[src/rtl/pool_2_pkg.sv]
// Shared constants, state encoding and address helpers for the pool_2 stage.
package pool_2_pkg;

    localparam int unsigned DATA_SIZE         = 16;
    localparam int unsigned ADDR_W            = 13;
    localparam int unsigned POOL2_DEEP        = 16;
    localparam int unsigned POOL2_INPUT       = 10;
    localparam int unsigned POOL2_OUTPUT      = 5;
    localparam int unsigned POOL2_SIZE        = 2;
    localparam int unsigned CONV2_RESULT_BASE = 5880;
    localparam int unsigned POOL2_RESULT_BASE = 7480;

    typedef enum logic [4:0] {
        S_IDLE  = 5'b00001,
        S_CHECK = 5'b00010,
        S_LOAD  = 5'b00100,
        S_STORE = 5'b01000,
        S_DONE  = 5'b10000
    } state_e;

    // Read address of window element k (k[1] = row offset, k[0] = column offset).
    function automatic logic [ADDR_W-1:0] rd_addr(input logic [4:0] ch, input logic [2:0] row,
                                                  input logic [2:0] col, input logic [2:0] k);
        logic [ADDR_W-1:0] a;
        a = ADDR_W'(CONV2_RESULT_BASE)
          + ADDR_W'(ch) * ADDR_W'(POOL2_INPUT * POOL2_INPUT)
          + (ADDR_W'(row) * ADDR_W'(POOL2_SIZE) + ADDR_W'(k[1])) * ADDR_W'(POOL2_INPUT)
          + ADDR_W'(col) * ADDR_W'(POOL2_SIZE) + ADDR_W'(k[0]);
        return a;
    endfunction

    // Write address of pooled output (ch, row, col).
    function automatic logic [ADDR_W-1:0] wr_addr(input logic [4:0] ch, input logic [2:0] row,
                                                  input logic [2:0] col);
        logic [ADDR_W-1:0] a;
        a = ADDR_W'(POOL2_RESULT_BASE)
          + ADDR_W'(ch) * ADDR_W'(POOL2_OUTPUT * POOL2_OUTPUT)
          + ADDR_W'(row) * ADDR_W'(POOL2_OUTPUT)
          + ADDR_W'(col);
        return a;
    endfunction

endpackage

[src/rtl/pool_2_if.sv]
// Stage handshake plus result-BRAM port A; master is the pooling engine side.
interface pool_2_if;
    import pool_2_pkg::*;

    logic                 pool_2_en;
    logic                 pool_2_finish;
    logic                 result_bram_ena;
    logic                 result_bram_wea;
    logic [ADDR_W-1:0]    result_bram_addra;
    logic [DATA_SIZE-1:0] result_bram_dina;
    logic [DATA_SIZE-1:0] result_bram_douta;

    modport master (
        input  pool_2_en, result_bram_douta,
        output pool_2_finish, result_bram_ena, result_bram_wea, result_bram_addra, result_bram_dina
    );

    modport slave (
        output pool_2_en, result_bram_douta,
        input  pool_2_finish, result_bram_ena, result_bram_wea, result_bram_addra, result_bram_dina
    );
endinterface

[src/rtl/pool_2_max_2.sv]
// Combinational signed maximum of two words.
module max_2
    import pool_2_pkg::*;
(
    input  logic [DATA_SIZE-1:0] a_i,
    input  logic [DATA_SIZE-1:0] b_i,
    output logic [DATA_SIZE-1:0] max_o
);
    // Strict compare so a tie keeps a_i (the running maximum).
    assign max_o = ($signed(b_i) > $signed(a_i)) ? b_i : a_i;
endmodule

[src/rtl/pool_2.sv]
// 2x2 stride-2 max pooling of 16 x 10x10 maps into 16 x 5x5 maps in the shared result BRAM.
module pool_2
    import pool_2_pkg::*;
(
    input  logic     clk,
    input  logic     rst,
    pool_2_if.master bus
);
    state_e               state_q, state_d;
    logic [4:0]           channel_q, channel_d;
    logic [2:0]           row_q, row_d;
    logic [2:0]           column_q, column_d;
    logic [2:0]           k_q, k_d;
    logic [1:0]           circle_q, circle_d;
    logic [DATA_SIZE-1:0] max_reg_q, max_reg_d;
    logic                 ena_q, ena_d;
    logic                 wea_q, wea_d;
    logic                 finish_q, finish_d;
    logic [ADDR_W-1:0]    addra_q, addra_d;
    logic [DATA_SIZE-1:0] dina_q, dina_d;
    logic [DATA_SIZE-1:0] max_cand;

    max_2 u_max_2 (
        .a_i   (max_reg_q),
        .b_i   (bus.result_bram_douta),
        .max_o (max_cand)
    );

    assign bus.result_bram_ena   = ena_q;
    assign bus.result_bram_wea   = wea_q;
    assign bus.result_bram_addra = addra_q;
    assign bus.result_bram_dina  = dina_q;
    assign bus.pool_2_finish     = finish_q;

    // Next-state and output logic; everything holds while disabled, except leaving S_DONE.
    always_comb begin
        state_d   = state_q;
        channel_d = channel_q;
        row_d     = row_q;
        column_d  = column_q;
        k_d       = k_q;
        circle_d  = circle_q;
        max_reg_d = max_reg_q;
        ena_d     = ena_q;
        wea_d     = wea_q;
        finish_d  = finish_q;
        addra_d   = addra_q;
        dina_d    = dina_q;

        if (bus.pool_2_en || state_q == S_DONE) begin
            unique case (state_q)
                S_IDLE: begin
                    channel_d = '0;
                    row_d     = '0;
                    column_d  = '0;
                    finish_d  = 1'b0;
                    state_d   = S_CHECK;
                end
                S_CHECK: begin
                    if (channel_q == 5'(POOL2_DEEP)) begin
                        ena_d    = 1'b0;
                        wea_d    = 1'b0;
                        finish_d = 1'b1;
                        state_d  = S_DONE;
                    end else begin
                        k_d      = '0;
                        circle_d = '0;
                        state_d  = S_LOAD;
                    end
                end
                S_LOAD: begin
                    if (k_q == 3'd4) begin
                        ena_d    = 1'b0;
                        circle_d = '0;
                        state_d  = S_STORE;
                    end else begin
                        circle_d = circle_q + 2'd1;
                        if (circle_q == 2'd0) begin
                            ena_d   = 1'b1;
                            wea_d   = 1'b0;
                            addra_d = rd_addr(channel_q, row_q, column_q, k_q);
                        end
                        // Read data for the address issued three cycles ago is valid now.
                        if (circle_q == 2'd3) begin
                            max_reg_d = (k_q == 3'd0) ? bus.result_bram_douta : max_cand;
                            k_d       = k_q + 3'd1;
                        end
                    end
                end
                S_STORE: begin
                    circle_d = circle_q + 2'd1;
                    if (circle_q == 2'd0) begin
                        ena_d   = 1'b1;
                        wea_d   = 1'b1;
                        addra_d = wr_addr(channel_q, row_q, column_q);
                        dina_d  = max_reg_q;
                    end
                    if (circle_q == 2'd3) begin
                        ena_d   = 1'b0;
                        wea_d   = 1'b0;
                        state_d = S_CHECK;
                        if (column_q == 3'(POOL2_OUTPUT - 1)) begin
                            column_d = '0;
                            if (row_q == 3'(POOL2_OUTPUT - 1)) begin
                                row_d     = '0;
                                channel_d = channel_q + 5'd1;
                            end else begin
                                row_d = row_q + 3'd1;
                            end
                        end else begin
                            column_d = column_q + 3'd1;
                        end
                    end
                end
                S_DONE: begin
                    if (!bus.pool_2_en) begin
                        finish_d = 1'b0;
                        state_d  = S_IDLE;
                    end
                end
                default: state_d = S_IDLE;
            endcase
        end
    end

    // State and output registers with asynchronous reset.
    always_ff @(posedge clk or posedge rst) begin
        if (rst) begin
            state_q   <= S_IDLE;
            channel_q <= '0;
            row_q     <= '0;
            column_q  <= '0;
            k_q       <= '0;
            circle_q  <= '0;
            max_reg_q <= '0;
            ena_q     <= 1'b0;
            wea_q     <= 1'b0;
            finish_q  <= 1'b0;
            addra_q   <= '0;
            dina_q    <= '0;
        end else begin
            state_q   <= state_d;
            channel_q <= channel_d;
            row_q     <= row_d;
            column_q  <= column_d;
            k_q       <= k_d;
            circle_q  <= circle_d;
            max_reg_q <= max_reg_d;
            ena_q     <= ena_d;
            wea_q     <= wea_d;
            finish_q  <= finish_d;
            addra_q   <= addra_d;
            dina_q    <= dina_d;
        end
    end
endmodule

[src/flat_wrapper.sv]
// flat-port wrapper written by rule: the top's interface ports become plain ports
module pool_2_flat import pool_2_pkg::*;
  (clk, rst, bus_pool_2_en, bus_result_bram_douta, bus_pool_2_finish, bus_result_bram_ena, bus_result_bram_wea, bus_result_bram_addra, bus_result_bram_dina);
  pool_2_if bus_i ();
  input  logic clk;
  input  logic rst;
  input wire logic [$bits(bus_i.pool_2_en)-1:0] bus_pool_2_en;
  input wire logic [$bits(bus_i.result_bram_douta)-1:0] bus_result_bram_douta;
  output wire logic [$bits(bus_i.pool_2_finish)-1:0] bus_pool_2_finish;
  output wire logic [$bits(bus_i.result_bram_ena)-1:0] bus_result_bram_ena;
  output wire logic [$bits(bus_i.result_bram_wea)-1:0] bus_result_bram_wea;
  output wire logic [$bits(bus_i.result_bram_addra)-1:0] bus_result_bram_addra;
  output wire logic [$bits(bus_i.result_bram_dina)-1:0] bus_result_bram_dina;
  assign bus_i.pool_2_en = bus_pool_2_en;
  assign bus_i.result_bram_douta = bus_result_bram_douta;
  assign bus_pool_2_finish = bus_i.pool_2_finish;
  assign bus_result_bram_ena = bus_i.result_bram_ena;
  assign bus_result_bram_wea = bus_i.result_bram_wea;
  assign bus_result_bram_addra = bus_i.result_bram_addra;
  assign bus_result_bram_dina = bus_i.result_bram_dina;
  pool_2 u_core (.clk(clk), .rst(rst), .bus(bus_i));
endmodule
[config.mk]
export PLATFORM = asap7
export DESIGN_NAME = pool_2_flat
export DESIGN_NICKNAME = d
export VERILOG_FILES = /design/src/rtl/pool_2_pkg.sv /design/src/rtl/pool_2_if.sv /design/src/rtl/pool_2_max_2.sv /design/src/rtl/pool_2.sv /design/src/flat_wrapper.sv
export SDC_FILE = /design/constraint.sdc
export NUM_CORES = 1
export LEC_CHECK = 0
export ABC_AREA = 1
export BUFFER_PORTS_ARGS = -buffer_cell BUFx2_ASAP7_75t_R
export CAP_MARGIN = 20
export CORE_ASPECT_RATIO = 0.7
export CORE_MARGIN = 1
export CORE_UTILIZATION = 56
export CORNER = TC
export DETAILED_ROUTE_END_ITERATION = 12
export PLACE_DENSITY_LB_ADDON = 0.25
export SYNTH_ARGS = -nofsm -noshare
export SYNTH_HDL_FRONTEND = slang
export SYNTH_SLANG_ARGS = --single-unit
[constraint.sdc]
# times in ps, capacitances in fF
create_clock -name clk -period 440 [get_ports clk]
set_input_delay 88 -clock clk [delete_from_list [all_inputs] [get_ports clk]]
set_output_delay 88 -clock clk [all_outputs]
set_load 0.5 [all_outputs]
# Word level (Yosys, flattened, before mapping)
# Cells that the tools add are included.
[totals]
regBits = 69
input_bits = 19
output_inout_bits = 32
wordCells = 116
[classes]
n_addsub = 13
multipliers = 4
n_lt_le_gt_ge = 1
eq_ne = 22
n_mux = 42
n_bitwise = 1
reduce_logical = 21
[op_table]
columns = ["cell", "n"]
rows = [
  ["$mux W13", 3],
  ["$mux W5", 7],
  ["$mux W16", 2],
  ["$pmux W13 S2", 1],
  ["$pmux W5 S5", 1],
  ["$mux W3", 8],
  ["$mul A5 B5 Y10 const B", 2],
  ["$reduce_and A5 Y1", 4],
  ["$pmux W3 S2", 3],
  ["$gt A16 B16 Y1", 1],
  ["$ne A2 B1 Y1 const B", 8],
  ["$add A13 B1 Y13", 1],
  ["$add A13 B12 Y13 const A", 1],
  ["$add A13 B13 Y13", 1],
  ["$add A13 B3 Y13", 1],
  ["$add A13 B4 Y13", 1],
  ["$add A13 B6 Y13", 1],
  ["$mul A13 B3 Y12 const B", 1],
  ["$add A11 B11 Y12 const A", 1],
  ["$reduce_and A3 Y1", 4],
  ["$reduce_and A4 Y1", 3],
  ["$eq A5 B5 Y1 const B", 2],
  ["$mux W1", 10],
  ["$pmux W5 S2", 1],
  ["other kinds (23)", 36],
]

# Depth between registers and ports, before layout
# Gate-level depths: netlist of run 1.
[depth]
depth_word = 8
depth_mapped = 18

# Cells and area by module
# Synthesis of run 1 repeated with hierarchy kept, for this count alone.
[hier_totals]
cells_unflattened = 850
hier_area_um2 = 100.121
[modules_own_cells]
columns = ["module", "n_inst", "cells_each", "area_per_inst_um2"]
rows = [
  ["pool_2", 1, 649, 78.659],
  ["max_2", 1, 201, 21.462],
]

# Least setup slack after synthesis of run 1
# No wires, ideal clock.
[synth_path]
path_type = "register to register"
from = "register u_core.channel_q[0]"
to = "register u_core.addra_q[10] (netlist: u_core.bus.result_bram_addra[10])"
setup_ps = 23.2
t_arrival_ps = 467.8
slack_ps = -51.1
path_stages_with_launch = 18
n_path_buf = 1
synth_period_minus_slack_ps = 491.1
path_cell_list = "DFFASRHQNx1 > NOR2x1 > INVx1 > FAx1 > BUFx2 > INVx1 > XOR2x2 > NAND2x1 > AOI21x1 > INVx2 > NAND2x1 > NAND2x1 > NOR2x1 > INVx1 > OAI21x1 > NAND2x1 > AOI21x1 > AOI21x1"
[synth_between]
elab_chain_cells = 8
elab_cells_between_ends = 13
cone_classes = "7 x add/sub; 2 x mul; 4 x mux"
[synth_rtl]
columns = ["element", "line", "source"]
rows = [
  ["start: declaration", "pool_2.sv:10", "logic [4:0] channel_q, channel_d;"],
  ["start signal: assignment", "pool_2.sv:143", "channel_q <= channel_d;"],
  ["$mul A5 B5 Y10", "pool_2_pkg.sv:26, pool_2_pkg.sv:37", ""],
  ["$add A13 B12 Y13", "pool_2_pkg.sv:26", "+ ADDR_W'(ch) * ADDR_W'(POOL2_INPUT * POOL2_INPUT)"],
  ["$add A13 B13 Y13", "pool_2_pkg.sv:27", "+ (ADDR_W'(row) * ADDR_W'(POOL2_SIZE) + ADDR_W'(k[1])) * ADDR_W'(POOL2_INPUT)"],
  ["$add A13 B4 Y13", "pool_2_pkg.sv:28", "+ ADDR_W'(col) * ADDR_W'(POOL2_SIZE) + ADDR_W'(k[0]);"],
  ["$add A13 B1 Y13", "pool_2_pkg.sv:28", ""],
  ["$mux W13", "pool_2.sv:78", "if (circle_q == 2'd0) begin"],
  ["$mux W13", "pool_2.sv:72", "if (k_q == 3'd4) begin"],
  ["$pmux W13 S2 (*)", "pool_2.sv:51", "unique case (state_q)"],
  ["end signal: assignment", "pool_2.sv:152", "addra_q <= addra_d;"],
  ["end: declaration", "pool_2.sv:19", "logic [ADDR_W-1:0] addra_q, addra_d;"],
]
# Mark *: on every way between the ends. The rest lies on a longest branch, timed or not. The select of a mux whose other input is x is not followed.
# A chain may end at the register's enable or synchronous reset.

# Worst setup path in the final report of run 1
[layout_path]
from = "register u_core.row_q[2]"
to = "register u_core.addra_q[6] (netlist: u_core.bus.result_bram_addra[6])"
[layout_between]
elab_chain_cells = 8
elab_cells_between_ends = 12
cone_classes = "6 x add/sub; 2 x mul; 4 x mux"
[layout_rtl]
columns = ["element", "line", "source"]
rows = [
  ["start: declaration", "pool_2.sv:11", "logic [2:0] row_q, row_d;"],
  ["start signal: assignment", "pool_2.sv:144", "row_q <= row_d;"],
  ["$add A4 B1 Y5", "pool_2_pkg.sv:27", ""],
  ["$mul A13 B3 Y12", "pool_2_pkg.sv:27", ""],
  ["$add A13 B13 Y13", "pool_2_pkg.sv:27", ""],
  ["$add A13 B4 Y13", "pool_2_pkg.sv:28", ""],
  ["$add A13 B1 Y13", "pool_2_pkg.sv:28", ""],
  ["$mux W13", "pool_2.sv:78", ""],
  ["$mux W13", "pool_2.sv:72", ""],
  ["$pmux W13 S2 (*)", "pool_2.sv:51", ""],
]
# Marked as above.

==> impl_metrics.ini, run 1 <==
[yosys]
netlist.area_leader.share = 0.2805
ys.warnings.count = 1
avgSynthCellArea_um2 = 0.1211
synth_common_cells = 133 x INVx1, 93 x NAND2x1, 69 x DFFASRHQNx1
yosys.area.top_type = DFFASRHQNx1
ys.flop_type = DFFASRHQNx1
synth_comb_area_leader = simple AND/OR/NAND/NOR gates
synth_compound_gate_area_share = 0.2504
synth_cells = 770
async_reset_ff_frac = 1.000
synth-simple-area-share = 0.2779
ys_seq_area_frac = 0.2805
yosysUniqueCellTypes = 45
ys_seq_elements = 69
yosys.area_share.xor_xnor = 0.07099
yosysMostFrequentCell = INVx1
netlist_area_um2 = 93.24
synth-adder-area-share = 0.02392
synth_area_leaders = DFFASRHQNx1 28%, NAND2x1 8.7%, AOI21x1 7.1%

[sta]
worstMarginPinSlew_ps = 130.0
min_period_over_period = 1.043
slew_headroom = 0.5937
slew_viol_final = 0
setup_viol = 9
rsz0062_at_grt = yes
fin_worst_skew_ps = 4.437
hold_viol = 0
fin_crit_ps = 458.8
fmax_ghz = 2.179
fin_ws_ps = -18.84

[floorplanning]
io_pins = 51
dieArea_um2 = 222.9
coreArea_um2 = 162.1
die_w_um = 17.42
fp-row-count = 39
initial_utilization = 0.5753
die_h_um = 12.80

[cells_and_area]
antennaDiodeCount = 0
layout.nets = 1000
drive_gt1_frac = 0.3153
area_growth_pct = 18.97

[placement]
preCtsSetupSlack_ps = -104.8
dp_hpwl_um = 1530
port_buffers = 50
place_congestion = 0.5591

[global_routing]
grt_use_m3 = 0.2016
grt-busiest-layer = M2
grt_overflow = 0
grt_pass1_vias = 6544
gr-usage-m2 = 0.2646
grt_use_m4 = 0.02410
grt_max_degree = 36
grt_pass1_wl_um = 3070
grt_usage = 0.1036

[setup_path]
crit_end = u_core.bus.result_bram_addra[6]
worstSetupStartpointType = register
startpoint = u_core.row_q[2]
r2r-end = u_core.bus.result_bram_addra[6]
path_class = reg -> reg
r2r_cells = 13
reg2reg_setup_slack_ps = -19
required_ps = 488
worstPathArrival_ps = 507
crit_path_end_kind = register
cp_max_fo = 3
r2r-start = u_core.row_q[2]

[outcome]
outcome = finished, violations left
violations = setup timing

[pwr]
p_total_mw = 2.033
powerDensity_nw_per_um2 = 18330
irDropWorstVdd_mv = 6.884
leakagePower_nw = 96.48

[clock_network]
insertion_delay_ps = 64
clk_pin_slew_ps = 25
holdBufCountCts = 0
numClockSinks = 69
clockBufferDepth = 2
htreeDepth = 3
cts_buffers = 9
root_buffer = BUFx4
cts_tree = built

[drt]
route.m3.wl_um = 900
dr_wl_m4_um = 178
viasPerCell = 6.769
avgRoutedWirePerCell_um = 1.758
drtIter0Drc = 111
drcViolationCount = 0
detail-route-antenna-nets = 0
first_pass_iters = 3
num_vias = 7141
m2Wirelength_um = 743
wirelength_um = 1855

[flow_run]
maxCapViolCount = 0

[worst_hold_path]
hp-class = in -> async
[worst max-delay path, cell delays in order (launching register included)]
cell and delay, ps:
DFFASRHQNx1 65, XOR2x2 43, XOR2x2 31, FAx1 78
FAx1 46, INVx1 23, FAx1 25, BUFx3 30
INVx2 9, AOI21x1 13, OAI21x1 16, XOR2x2 31
NAND2x1 9, AO22x1 23
[power breakdown]
group	internal [mW]	switching, mW
Clock	0.0680	0.0678
Sequential	0.271	0.0463
Combinational	0.727	0.853
[what timing repair did]
| item | in CTS | in global routing |
|---|---|---|
| hold endpoints to repair | 0 | 0 |
| setup endpoints to repair | 9 | 10 |
| setup buffers | 9 | 1 |
| gates resized for setup | 5 | 3 |
| pin swaps | 16 | 9 |
[cell type report]
class,instances,area (um2)
clock buffers,14,1.618
clock inverters,2,0.1750
fillers,845,51.13
inverters,144,6.634
multi-input cells,533,58.54
flip-flops and latches,69,26.16
well taps,78,2.274
tie cells,69,3.018
repair buffers,146,12.51
[sequential cells by signal, indices dropped and copies added (netlist names)]
register / count
u_core.bus.pool_2_finish: 1
u_core.bus.result_bram_addra: 13
u_core.bus.result_bram_dina: 16
u_core.bus.result_bram_ena: 1
u_core.bus.result_bram_wea: 1
u_core.channel_q: 5
u_core.circle_q: 2
u_core.column_q: 3
u_core.k_q: 3
u_core.max_reg_q: 16
u_core.row_q: 3
u_core.state_q: 5
[routing by layer]
layer | vias to the layer above | share of wire
M7 | - | 0
M6 | 0 | 0
M5 | 0 | 0.018
M4 | 48 | 0.096
M3 | 399 | 0.49
M2 | 3914 | 0.40
M1 | 2780 | -
[logic make-up (layout without fill, tap and decap cells)]
family                   Yosys count  count (layout)
AO/OA/AOI/OAI                    212             212
XOR/XNOR                          41              41
adder cells (fa/ha/maj)           12              12
buffers and inverters            167             306
flip-flops                        69              69
other                              1              69
AND/OR/NAND/NOR                  268             268
[worst min path at each step]
stage / startpoint / endpoint / slack, ps / cells past startpoint
global route: rst / u_core.bus.result_bram_addra[11] / 40 / 2
finish: rst / u_core.bus.result_bram_addra[9] / 41 / 2
floorplan: u_core.bus.result_bram_addra[5] / u_core.bus.result_bram_addra[5] / 56 / 1
CTS: rst / u_core.bus.result_bram_addra[10] / 41 / 2
detailed placement: u_core.bus.result_bram_addra[2] / u_core.bus.result_bram_addra[2] / 59 / 1
global placement: u_core.bus.result_bram_addra[2] / u_core.bus.result_bram_addra[2] / 59 / 1
[stage by stage]
| step | instances | hold slack (ps) | utilization | setup TNS (ps) | area, um2 |
|---|---|---|---|---|---|
| final | 1055 | 40.67 | 0.6845 | -121.0 | 110.9 |
| after global routing | 1055 | 40.35 | 0.6845 | -237.8 | 110.9 |
| after CTS | 1054 | 41.36 | 0.6831 | -93.65 | 110.7 |
| after detailed placement | 1029 | 58.68 | 0.6659 | -836.5 | 107.9 |
| after global placement | 1029 | 58.56 | 0.6659 | -755.7 | 107.9 |
| after floorplan | 838 | 55.80 | - | -301.1 | 96.56 |
[placed cells by master (no fill, tap or decap), types with 3 or more instances in the layout]
cell type,n
AND2x2,33
AND3x1,19
AO21x1,54
AO22x1,3
AOI211x1,3
AOI21x1,57
BUFx2,52
BUFx3,88
BUFx4,9
BUFx6f,8
DFFASRHQNx1,69
FAx1,9
INVx1,128
INVx2,12
INVx3,3
MAJx2,3
NAND2x1,91
NAND2x2,6
NAND3x1,14
NOR2x1,50
NOR2x2,8
NOR3x1,7
OA211x2,8
OA21x2,24
OAI21x1,54
OAI22x1,3
OR2x2,5
OR3x1,25
OR4x1,4
TIEHIx1,69
XNOR2x2,9
XOR2x2,29
Power figures use the tool's default switching activity.
==> run 2: changes to the inputs <==
Settings changed: ABC_AREA 1 to 0, CORE_UTILIZATION 56 to 50.
==> run 2 against run 1 <==
Against the previous run: the flow still finishes with violations (setup timing); worst setup slack got worse by 35 ps; synthesized cell count fell by 17%; clock power hardly changed; global-route usage down 0.93 points; critical endpoint is now u_core.bus.result_bram_addra[8].
==> impl_metrics.ini, run 2 <==
[cells_and_area]
final_common_cell = BUFx3
instances_no_fill = 905
post-route-util = 0.6130
final_cell_mix = 84 x BUFx3, 74 x INVx1, 69 x DFFASRHQNx1, 69 x TIEHIx1, 60 x NAND2x1
area_growth_pct = 19.11
layout.nets = 850
num-fill-cells = 889
drive_gt1_frac = 0.4196
antennaDiodeCount = 0

[setup_path]
path_class = reg -> reg
cpMostUsedCell = FAx1
crit_family = adder cells
max_stage_delay_ps = 70
worstSetupStartpointType = register
cp_max_fo = 5
path_buf_inv = 1
required_ps = 500
worst_path_max_delay_cell = DFFASRHQNx1
crit_chain = XOR2x2 > FAx1 > OR2x2 > NOR2x1 > FAx1 > INVx1 > FAx1 > MAJx2 > MAJx2 > AO221x2 > OR3x1 > OA211x2 > AO21x1
worstPathArrival_ps = 554
crit_path_end_kind = register

[sta]
fmax_ghz = 2.024
setup_viol = 9
fin_worst_skew_ps = 5.018
slew_headroom = 0.6286
min_period_over_period = 1.123
worstMarginPinSlew_ps = 118.8
rsz0062_at_grt = yes
whs_ps = 37.40
slew_viol_final = 0
fin_ws_ps = -54.16
fin_crit_ps = 494.2
hold_viol = 0

[outcome]
violations = setup timing
outcome = finished, violations left

[placement]
place_congestion = 0.5465
dp_hpwl_um = 1322
port_buffers = 50
dpl.cell_count = 872

[clock_network]
clk_pin_slew_ps = 26
insertion_delay_ps = 66
root_buffer = BUFx4
numClockSinks = 69
cts_tree = built
cts_buffers = 9
clockBufferDepth = 2
htreeDepth = 3

[yosys]
synth_area_leaders = DFFASRHQNx1 31%, XNOR2x2 6.5%, OA21x2 6.5%
netlist.area_leader.share = 0.3136
netlist_area_um2 = 83.41
ys.warnings.count = 1
async_reset_ff_frac = 1.000
ys.flop_type = DFFASRHQNx1
synth_cells = 641
yosysMostFrequentCell = INVx1
synth_common_cells = 77 x INVx1, 69 x DFFASRHQNx1, 60 x NAND2x1
ys_seq_area_frac = 0.3136
ys_seq_elements = 69
yosysUniqueCellTypes = 38
yosys.area.top_type = DFFASRHQNx1
avgSynthCellArea_um2 = 0.1301

[floorplanning]
dieArea_um2 = 223.3
initial_utilization = 0.5147
die_w_um = 17.44
die_h_um = 12.81
coreArea_um2 = 162.1
fp-row-count = 39
io_pins = 51

[pwr]
leakagePower_nw = 92.54
powerDensity_nw_per_um2 = 10430
irDropWorstVdd_mv = 4.579

[drt]
viasPerCell = 7.061
wirelength_um = 1687
first_pass_iters = 4
drtIter0Drc = 130
num_vias = 6390
detail-route-antenna-nets = 0
avgRoutedWirePerCell_um = 1.864
drcViolationCount = 0

[global_routing]
grt_pass1_wl_um = 2761
grt_pass1_vias = 5708
grt_max_degree = 54
grt_usage = 0.09430
grt_overflow = 0

[worst_hold_path]
hp-class = in -> async

[flow_run]
maxCapViolCount = 0
[run 2: repair_timing]
action                                  4_1_cts  5_1_grt
resized for setup                             4        2
hold buffers                                  0        0
endpoints found under the setup margin        9        9
setup buffers                                10        8
pin swaps                                    19       19
hold endpoints to repair                      0        0
[run 2: worst paths after layout]
| check | start | to | slack (ps) | cells after the start |
|---|---|---|---|---|
| max in group asynchronous | rst | u_core.max_reg_q[2] | 308 | 3 |
| max reg2reg | u_core.channel_q[1] | u_core.bus.result_bram_addra[8] | -54 | 13 |
| max | u_core.channel_q[1] | u_core.bus.result_bram_addra[8] | -54 | 13 |
| min | rst | u_core.bus.result_bram_addra[3] | 37 | 2 |
| min reg2reg | u_core.bus.result_bram_addra[1] | u_core.bus.result_bram_addra[1] | 56 | 1 |
| min in group clk | bus_result_bram_douta[5] | u_core.max_reg_q[5] | 45 | 2 |
[run 2: worst reg2reg max path: stages (launching register included)]
cell	delay [ps]
DFFASRHQNx1	70
XOR2x2	46
FAx1	53
OR2x2	34
NOR2x1	17
FAx1	27
INVx1	22
FAx1	29
MAJx2	36
MAJx2	27
AO221x2	43
OR3x1	31
OA211x2	35
AO21x1	21
[run 2: cell families (layout without fill, tap and decap cells)]
logic type,after synthesis,in the layout,synth area share
xor gates and xnor gates,60,60,0.1159
DFF,69,69,0.3136
buffers and inverters,115,233,0.07569
AOI/OAI and AO/OA,188,188,0.2512
adders and majority gates,20,20,0.03933
other,1,69,0.0005244
and+or+nand+nor,188,188,0.2038
[run 2: final cells by class]
class	instances	area [um2]	share of cell area
Sequential cell	69	26.16	0.2633
Inverter	78	3.485	0.03507
Multi-Input combinational cell	456	50.93	0.5126
Clock buffer	11	1.327	0.01335
Timing Repair Buffer	139	11.66	0.1174
Clock inverter	5	0.4957	0.004990
Tap cell	78	2.274	0.02289
Tie cell	69	3.018	0.03038
[run 2: metal layers]
metal	global-route usage	wire [um]	up-vias
M1	-	-	2453
M2	0.2506	714	3515
M3	0.1706	767	379
M4	0.02023	164	43
M5	0.02305	40	0
M6	0	0	0
M7	0	0	-
[run 2: per-stage QoR]
step | setup WS, ps | setup TNS, ps | instance area (um2) | total power, mW
2_1_floorplan | -112.7 | -744.7 | 86.78 | 0.7254
6_report | -54.16 | -386.6 | 99.35 | 1.037
5_1_grt | -68.53 | -537.3 | 99.35 | 1.079
3_5_place_dp | -78.02 | -550.9 | 95.88 | 0.8818
3_3_place_gp | -69.74 | -479.0 | 95.88 | 0.8732
4_1_cts | -54.01 | -410.2 | 98.59 | 1.029
[run 2: power breakdown]
group	switching [mW]	internal, mW	total, mW
Combinational	0.288	0.356	0.644
Sequential	0.0303	0.224	0.254
Clock	0.0755	0.0623	0.138
Total	0.394	0.643	1.04
